## src/rtl/ifu.sv

```systemverilog
// Instruction fetch unit: issues in-order word reads to instruction SRAM,
// buffers returned words with their PCs and hands them to decode through a
// valid/ready handshake. A redirect from execute flushes buffered words and
// arranges for every still-outstanding response to be dropped on return.
module ifu #(
   parameter logic [31:0] RESET_PC   = 32'h0000_0000,
   parameter int          FIFO_DEPTH = 2,
   parameter logic [31:0] NOP_INSTR  = 32'h0000_0013
) (
   input  logic        clk,
   input  logic        rst_n,
   output logic        mem_req_o,
   output logic [31:0] mem_addr_o,
   input  logic        mem_gnt_i,
   input  logic        mem_rvalid_i,
   input  logic [31:0] mem_rdata_i,
   input  logic        jump_en_i,
   input  logic [31:0] jump_addr_i,
   input  logic        instr_ready_i,
   output logic        instr_valid_o,
   output logic [31:0] instr_o,
   output logic [31:0] pc_o
);

   localparam int PW = (FIFO_DEPTH > 1) ? $clog2(FIFO_DEPTH) : 1;
   localparam int CW = $clog2(FIFO_DEPTH + 1);
   localparam logic [CW:0] DEPTH_C = (CW + 1)'(FIFO_DEPTH);

   logic [31:0]   fetch_pc;
   logic [CW-1:0] outstanding;
   logic [CW-1:0] drop_cnt;
   logic [CW-1:0] fifo_count;

   logic [31:0]   pend_pc [FIFO_DEPTH];
   logic [PW-1:0] pend_wr;
   logic [PW-1:0] pend_rd;

   logic [31:0]   fifo_pc    [FIFO_DEPTH];
   logic [31:0]   fifo_instr [FIFO_DEPTH];
   logic [PW-1:0] fifo_wr;
   logic [PW-1:0] fifo_rd;

   logic [CW:0]   in_use;
   logic          grant;
   logic          fifo_push;
   logic          fifo_pop;

   // Request credit, handshake events and the decode-facing view of the FIFO head
   always_comb begin
      in_use        = {1'b0, outstanding} + {1'b0, fifo_count};
      mem_req_o     = rst_n && !jump_en_i && (in_use < DEPTH_C);
      mem_addr_o    = fetch_pc;
      grant         = mem_req_o && mem_gnt_i;
      fifo_push     = mem_rvalid_i && (drop_cnt == '0);
      instr_valid_o = (fifo_count != '0);
      fifo_pop      = instr_valid_o && instr_ready_i;
      instr_o       = NOP_INSTR;
      pc_o          = 32'h0;
      if (instr_valid_o) begin
         instr_o = fifo_instr[fifo_rd];
         pc_o    = fifo_pc[fifo_rd];
      end
   end

   // Fetch PC: redirect wins, otherwise advance by one word per grant
   always_ff @(posedge clk) begin
      if (!rst_n) begin
         fetch_pc <= RESET_PC;
      end else if (jump_en_i) begin
         fetch_pc <= jump_addr_i & 32'hFFFF_FFFC;
      end else if (grant) begin
         fetch_pc <= fetch_pc + 32'd4;
      end
   end

   // Outstanding-read tracking and count of responses that belong to flushed fetches
   always_ff @(posedge clk) begin
      if (!rst_n) begin
         outstanding <= '0;
         drop_cnt    <= '0;
      end else begin
         outstanding <= outstanding + CW'(grant) - CW'(mem_rvalid_i);
         if (jump_en_i) begin
            drop_cnt <= outstanding - CW'(mem_rvalid_i);
         end else if (mem_rvalid_i && (drop_cnt != '0)) begin
            drop_cnt <= drop_cnt - 1'b1;
         end
      end
   end

   // Pending-PC queue: remembers each granted address until its response returns
   always_ff @(posedge clk) begin
      if (!rst_n) begin
         pend_wr <= '0;
         pend_rd <= '0;
      end else begin
         if (grant) begin
            pend_pc[pend_wr] <= fetch_pc;
            pend_wr          <= pend_wr + 1'b1;
         end
         if (mem_rvalid_i) begin
            pend_rd <= pend_rd + 1'b1;
         end
      end
   end

   // Instruction FIFO pointers and occupancy; a redirect empties it outright
   always_ff @(posedge clk) begin
      if (!rst_n) begin
         fifo_wr    <= '0;
         fifo_rd    <= '0;
         fifo_count <= '0;
      end else if (jump_en_i) begin
         fifo_wr    <= '0;
         fifo_rd    <= '0;
         fifo_count <= '0;
      end else begin
         if (fifo_push) begin
            fifo_wr <= fifo_wr + 1'b1;
         end
         if (fifo_pop) begin
            fifo_rd <= fifo_rd + 1'b1;
         end
         fifo_count <= fifo_count + CW'(fifo_push) - CW'(fifo_pop);
      end
   end

   // Instruction FIFO storage: the word is tagged with the PC it was fetched from
   always_ff @(posedge clk) begin
      if (fifo_push && !jump_en_i) begin
         fifo_pc[fifo_wr]    <= pend_pc[pend_rd];
         fifo_instr[fifo_wr] <= mem_rdata_i;
      end
   end

endmodule

```

## config.mk

```make
export PLATFORM = asap7
export DESIGN_NAME = ifu
export DESIGN_NICKNAME = d
export VERILOG_FILES = /design/src/rtl/ifu.sv
export SDC_FILE = /design/constraint.sdc
export NUM_CORES = 1
export LEC_CHECK = 0
export BUFFER_PORTS_ARGS = -buffer_cell BUFx4_ASAP7_75t_R
export CAP_MARGIN = 20
export CORE_MARGIN = 1
export CORE_UTILIZATION = 45
export CORNER = TC
export CTS_CLUSTER_DIAMETER = 5
export DETAILED_ROUTE_END_ITERATION = 16
export GPL_TIMING_DRIVEN = 1
export PLACE_DENSITY = 0.79
export SYNTH_ARGS = -nofsm -noshare
export SYNTH_HDL_FRONTEND = slang
export SYNTH_SLANG_ARGS = --single-unit
```

## constraint.sdc

```tcl
# times in ps, capacitances in fF
create_clock -name clk -period 610 [get_ports clk]
set_input_delay 61 -clock clk [delete_from_list [all_inputs] [get_ports clk]]
set_output_delay 61 -clock clk [all_outputs]
set_load 0.5 [all_outputs]
```

Word-level counts from Yosys, hierarchy flattened:

Memories as Yosys holds them, arrays and structs flattened. A register that Yosys moved wholly into a read port is not among the register bits.
Cells that the tools add are included.
Widths: inputs -> output; s select.

* register bits after elaboration: 42
* latch bits: 0
* memory bits (writable): 192
* ROM bits: 0
* bits of input ports: 70
* output and inout port bits: 98
* logic and storage cells: 57
* memories: 3

Memory list
* fifo_instr: words 2, bits a word 32, rd ports 1, clocked after Yosys merged registers in 1, wr ports 1, line 39 `logic [31:0] fifo_instr [FIFO_DEPTH];`
* fifo_pc: words 2, bits a word 32, rd ports 1, clocked after Yosys merged registers in 1, wr ports 1, line 38 `logic [31:0] fifo_pc [FIFO_DEPTH];`
* pend_pc: words 2, bits a word 32, rd ports 1, clocked after Yosys merged registers in 1, wr ports 1, line 34 `logic [31:0] pend_pc [FIFO_DEPTH];`

* add/subtract/negate cells: 12
* $mul: 0
* divide/modulo/power cells: 0
* $lt $le $gt $ge: 1
* equality and inequality tests: 0
* shift-type cells: 0
* multiplexer cells: 17
* bitwise gates (word level): 1
* reductions and logical operators: 14

Operators with widths (number)
* $mux 32: 4
* $add 32x3->32 const B: 1
* $mux 1: 11
* $reduce_bool 2->1: 4
* $logic_and 1x1->1: 7
* $sub 2x1->2: 3
* $add 1x1->1 const B: 4
* $add 2x1->2: 2
* $mux 2: 2
* $add 2x2->3: 1
* $lt 3x2->1 const B: 1
* $logic_not 2->1: 1
* $reduce_or 2->1: 1
* $sub 2x1->2 const B: 1
* $logic_not 1->1: 1
* $not 1->1: 1

Logic depth before layout (Yosys ltp):

Gate-level depths: netlist of run 1.

* word-level depth: 7
* depth in mapped cells: 8
* gate-level depth less buffers: 5

Least setup slack after synthesis of run 1:

Ideal clock, no wire load.

* path type: input port to flip-flop
* start: in rst_n
* end: mem pend_pc[1][10]
* setup time: 18.0 ps
* arrival: 275.3 ps
* required time: 592.0 ps
* slack: 316.7 ps
* stages: 8
* path buffers: 4
* cell sequence: BUFx2 -> INVx1 -> OR4x1 -> BUFx3 -> BUFx2 -> NOR2x1 -> BUFx2 -> OA21x2

* word-level cells in the longest chain between the ends: 6

Ends and longest elaborated chain
* from (decl): line 11 `input logic rst_n,`
* $logic_and 1x1->1 (2 in series): line 51 `mem_req_o = rst_n && !jump_en_i && (in_use < DEPTH_C);`
* $logic_and 1x1->1: line 53 `grant = mem_req_o && mem_gnt_i;`
* $mux 1: line 97 `if (grant) begin`
* $mux 1 *: line 93 `if (!rst_n) begin`
* $mux 1 (implied by the code) *: line 98 `pend_pc[pend_wr] <= fetch_pc;`
* to (decl): line 34

Mark *: on every way between the ends. The rest lies on a longest branch, timed or not.

==> results of run 1 <==
-- power breakdown --
group / internal (mW) / switching, mW
Sequential: 0.687 / 0.102
Clock: 0.264 / 0.172
Combinational: 0.258 / 0.163
Total: 1.21 / 0.437
-- kinds of logic after synthesis --
logic type	count (synthesis)
buf+inv	226
simple gates	390
xor+xnor	9
flops	226
other cells	1
compound gates	370
-- worst paths after layout --
check	from	end	slack, ps	depth (start not counted)
hold reg to reg	pend_pc[1][10]	pend_pc[1][10]	68	2
setup reg to reg	fifo_count[0]	mem_addr_o[19]	240	6
setup / recovery	flop	pc_o[30]	127	4
hold / removal	jump_addr_i[5]	mem_addr_o[5]	8	3
-- worst max-delay path: stages, from the launching register on --
cell and delay (ps):
DFFHQNx3 152, BUFx6f 57, NAND2x1 14, OA211x2 40
BUFx4 28
-- cell usage in the layout, fill, tap and decap left out, types with 2 or more instances in the layout --
master / count
NOR2x1: 141
INVx3: 5
AND5x1: 2
BUFx8: 28
OR4x1: 20
NAND2x1: 138
BUFx2: 86
BUFx24: 2
XNOR2x2: 7
OA211x2: 66
BUFx6f: 4
BUFx3: 9
TIELOx1: 4
AO221x1: 2
OA21x2: 112
AOI211x1: 2
AO22x1: 8
AND3x1: 10
AO32x1: 20
OR3x1: 40
AND4x1: 2
OAI21x1: 6
DFFHQNx1: 224
AO21x1: 148
OR2x2: 11
OR5x1: 4
AOI21x1: 4
BUFx10: 5
BUFx4f: 6
AND2x2: 22
INVx1: 129
BUFx4: 164
-- repair_timing --
| action | in CTS | in global routing |
|---|---|---|
| endpoints found under the setup margin | 0 | 0 |
| endpoints found under the hold margin | 66 | 69 |
| hold buffers | 35 | 45 |
-- per-stage QoR --
step	hold WS (ps)	power (mW)	instance area [um2]	utilization	setup WS, ps
6_report	7.93	1.65	182	0.549	127
5_1_grt	0.0678	1.70	182	0.549	111
4_1_cts	0.282	1.65	179	0.539	130
3_5_place_dp	67.4	1.21	167	0.503	200
3_3_place_gp	67.4	1.21	167	0.503	200
2_1_floorplan	65.8	1.15	153	-	317
-- cell type report --
| type | instances | area [um2] | area share |
|---|---|---|---|
| timing repair buffer | 254 | 23.6 | 0.130 |
| inverter | 129 | 5.64 | 0.0309 |
| clock inverter | 8 | 1.14 | 0.00624 |
| tap | 134 | 3.91 | 0.0214 |
| sequential | 226 | 65.9 | 0.362 |
| clock buffer | 50 | 8.24 | 0.0452 |
| multi-input combinational | 769 | 73.7 | 0.404 |
| tie | 4 | 0.175 | 0.000959 |
-- registers in the layout, indices dropped and copies added (netlist names), named ones only --
register,cells
pend_wr,1
fifo_instr,64
fifo_count,2
mem_addr_o,30
fifo_pc,60
fifo_rd,1
fifo_wr,1
pend_rd,1
outstanding,2
pend_pc,60
drop_cnt,2
-- layer usage --
layer,vias to the layer above,part of all wire,wire (um)
M7,-,0,0
M3,621,0.44,1310
M4,97,0.12,368
M1,4446,-,-
M6,0,0,0
M5,0,0.026,76
M2,5786,0.41,1230
==> flow_summary.ini, run 1 <==
[sta]
clock.fmax_mhz = 2070
clock_skew_ps = 7.44
final-hold-violation-count = 0
timing.final.crit_share = 0.792
layout_min_cycle_time_ps = 483
grt_setup_unrepaired = no
slew_headroom = 0.195
slew_violations = 0
worst_pin_slew_ps = 258
setup_tns_ps = 0
finalSetupViolations = 0

[synth]
yosys.area_share.simple = 0.227
syn_area_per_cell_um2 = 0.125
synth_warnings = 1
synth_seq_cells = 226
yosysTopAreaCellShare = 0.432
synthFlopType = DFFHQNx1
synth_cells = 1222
synth.distinct_cells = 30
synth-compound-area-share = 0.247
synth_common_cells = DFFHQNx1, AO21x1, NOR2x1
synth_comb_area_leader = compound AO/OA/AOI/OAI gates
yosys-top-cells-area = DFFHQNx1, AO21x1, NOR2x1, NAND2x1, OA21x2
yosysSeqAreaShare = 0.432
yosysTopAreaCell = DFFHQNx1
synthArstFlopShare = 0
synth.most_common_cell = DFFHQNx1
synth_fa_ha_area_frac = 0
synth_area_um2 = 153
synth_xor_area_frac = 0.00956

[setup_path]
end_kind = primary output
worstSetupPathType = reg -> out
worstPathArrival_ps = 422
start_kind = flop
required_ps = 549
worst-path-max-fanout = 68

[global_routing]
grt-ovfl-total = 0
grt-busiest-layer = M2
use_m2 = 0.211
use_m4 = 0.0287
first_global_vias = 9799
grt_use_m3 = 0.151
grt_pass1_wl_mm = 4.67
gr-usage-all-layers = 0.0830
grt_max_degree = 125

[finish]
fillers = 1610
nNetsFinal = 1485
antenna_cells = 0
finalNonFillerCells = 1574
drive_above_1_share = 0.371
area_growth_pct = 19.6

[power_and_ir_drop]
ir_drop_mv = 2.30
powerDensity_nw_per_um2 = 9030
leakage_nw = 162

[floorplan]
core_area_um2 = 332
dieWidth_um = 20.4
dieArea_um2 = 417
num_io_pins = 168
fp-row-count = 67
die_h_um = 20.4
start_util = 0.459

[routing]
drc = 0
vias = 10950
via_per_inst = 6.96
drt.antenna.violating_nets = 0
wl_per_cell_um = 1.89
firstDrtPassIters = 3
drt_iter0_markers = 239
drt-total-wl_mm = 2.98

[clock_network]
ctsResizeCount = 0
root_buffer = BUFx4
insertion_delay_ps = 102
cts_tree = done
cts_buffers = 31
cts_sinks = 226
clk_path_buf_depth = 3
path_clk_slew_ps = 17
h-tree-depth = 1
postCtsSetupBuffers = 0

[hold_path]
min_path_type = in -> reg

[placed_design]
dp_hpwl_mm = 1.93
routabilityCongestion = 0.529
port-buffer-count = 161
post-place-cells = 1436

[flow_run]
cap_viol_max_count = 0

[outcome]
status = complete, no violations
Note: power is estimated with default switching activity, not from simulation.
==> run 2, diff against run 1 <==
--- a/config.mk
+++ b/config.mk
@@ -13,7 +13,7 @@
 export CTS_CLUSTER_DIAMETER = 5
 export DETAILED_ROUTE_END_ITERATION = 16
 export GPL_TIMING_DRIVEN = 1
-export PLACE_DENSITY = 0.79
+export PLACE_DENSITY = 0.81
 export SYNTH_ARGS = -nofsm -noshare
 export SYNTH_HDL_FRONTEND = slang
 export SYNTH_SLANG_ARGS = --single-unit
==> constraint.sdc (replaced) <==
# times in ps, capacitances in fF
create_clock -name clk -period 400 [get_ports clk]
set_input_delay 40 -clock clk [delete_from_list [all_inputs] [get_ports clk]]
set_output_delay 40 -clock clk [all_outputs]
set_load 0.5 [all_outputs]
==> flow_summary.ini, run 2 (same netlist as run 1, synthesis figures left out) <==
[sta]
slew_headroom = 0.530
clock_skew_ps = 9.03
final-hold-violation-count = 0
finalWorstSetupSlack_ps = -0.415
worst_pin_slew_ps = 150
clock.fmax_mhz = 2500
layout_min_cycle_time_ps = 400
setup_tns_ps = -0.674
finalSetupViolations = 2
hold_ws_ps = 7.38
timing.final.crit_share = 1.00
grt_setup_unrepaired = no
slew_violations = 0

[clock_network]
cts_tree = done
insertion_delay_ps = 102
h-tree-depth = 1
cts_sinks = 226
path_clk_slew_ps = 16
cts_buffers = 30
clk_path_buf_depth = 3
root_buffer = BUFx4

[routing]
m4RoutedLength_um = 353
drt-total-wl_mm = 3.08
wl_m3_mm = 1.43
highest_layer = M5
drt.antenna.violating_nets = 0
routedLengthm2_mm = 1.22
wl_per_cell_um = 1.85
vias = 11278
drc = 0
firstDrtPassIters = 4
via_per_inst = 6.79
drt_iter0_markers = 277

[global_routing]
grt_max_degree = 125
gr-usage-all-layers = 0.0850
grt-ovfl-total = 0
grt_pass1_wl_mm = 4.78
first_global_vias = 10202

[outcome]
violations = setup timing
status = complete, but fails checks

[placed_design]
port-buffer-count = 161
dp_hpwl_mm = 1.92
routabilityCongestion = 0.542

[floorplan]
num_io_pins = 168
core_area_um2 = 332
dieWidth_um = 20.4
fp-row-count = 67
die_h_um = 20.4
dieArea_um2 = 417
start_util = 0.459

[finish]
area_growth_pct = 23.9
layout_common_cells = DFFHQNx1, BUFx2, BUFx4
fillers = 1602
layout_commonest_cell = DFFHQNx1
antenna_cells = 0
final_util = 0.569
nNetsFinal = 1573
top_regs = fifo_instr: 64 flops, fifo_pc: 60 flops, pend_pc: 60 flops
largest_register_ffs = 64
drive_above_1_share = 0.409
largest_register = fifo_instr

[power_and_ir_drop]
seqPwrFrac = 0.478
p_comb_frac = 0.266
powerDensity_nw_per_um2 = 13300
intPower_mw = 1.84
leakage_nw = 171
p_sw_frac = 0.266
p_clk_frac = 0.255
power.switching_mw = 0.669
ir_drop_mv = 3.15

[setup_path]
worst-path-max-fanout = 64
cp_num_buf_inv = 2
worstSetupPathType = reg -> out
start_kind = flop
path_cells = BUFx10, OA211x2, BUFx4
crit_family = flip-flops
end_kind = primary output
slowest_stage = DFFHQNx3
worstPathArrival_ps = 360
required_ps = 360
cp_slowest_stage_delay_ps = 83

[flow_run]
cap_viol_max_count = 0

[hold_path]
min_path_type = in -> reg
[run 2: tightest hold or removal path, cell delays in order]
cell	delay, ps
BUFx2	15
BUFx4	24
AO221x1	25
AND2x2	18
[run 2: what timing repair did]
| action | 4_1_cts | 5_1_grt |
|---|---|---|
| setup endpoints to repair | 58 | 58 |
| pin swaps | 0 | 1 |
| resized for setup | 3 | 2 |
| endpoints found under the hold margin | 99 | 62 |
| hold buffers | 123 | 39 |
| setup buffers | 0 | 5 |
[run 2: cell type report]
class	instances	area, um2	share of cell area
multi-input cells	769	73.8	0.390
tie cells	4	0.175	0.000925
clock buffers	50	7.99	0.0423
well taps	134	3.91	0.0207
repair buffers	343	31.0	0.164
inverters	129	5.64	0.0298
clock inverters	6	0.569	0.00301
flip-flops and latches	226	66.0	0.349
[run 2: path summary, 6_finish.rpt]
kind	startpoint	to	slack (ps)	depth (start not counted)
setup / recovery	flop	instr_o[29]	-0.4	3
hold / removal	jump_addr_i[2]	mem_addr_o[2]	7	4
setup reg to reg	mem_addr_o[7]	mem_addr_o[27]	64	5
hold reg to reg	fifo_instr[0][18]	fifo_instr[0][18]	68	2
[run 2: stage by stage]
step                cells  instance area [um2]  setup WS, ps  total power [mW]
detailed placement   1438                  168          71.9              1.85
CTS                  1617                  186          1.03              2.51
global placement     1438                  168          73.4              1.84
finish               1661                  189        -0.415              2.51
floorplan            1225                  153           110              1.76
global route         1661                  189         0.172              2.59
[run 2: layer usage]
metal  up-vias  track usage
M5           0       0.0155
M3         629        0.164
M7           -            0
M1        4621            -
M4          96       0.0282
M2        5932        0.208
M6           0            0
[run 2: power groups by stage]
| stage | Combinational, mW | Clock, mW | Sequential (mW) |
|---|---|---|---|
| after floorplan | 0.549 | 0 | 1.21 |
| after global placement | 0.621 | 0 | 1.22 |
| after detailed placement | 0.629 | 0 | 1.22 |
| after CTS | 0.660 | 0.646 | 1.20 |
| after global routing | 0.706 | 0.673 | 1.21 |
| final | 0.669 | 0.641 | 1.20 |
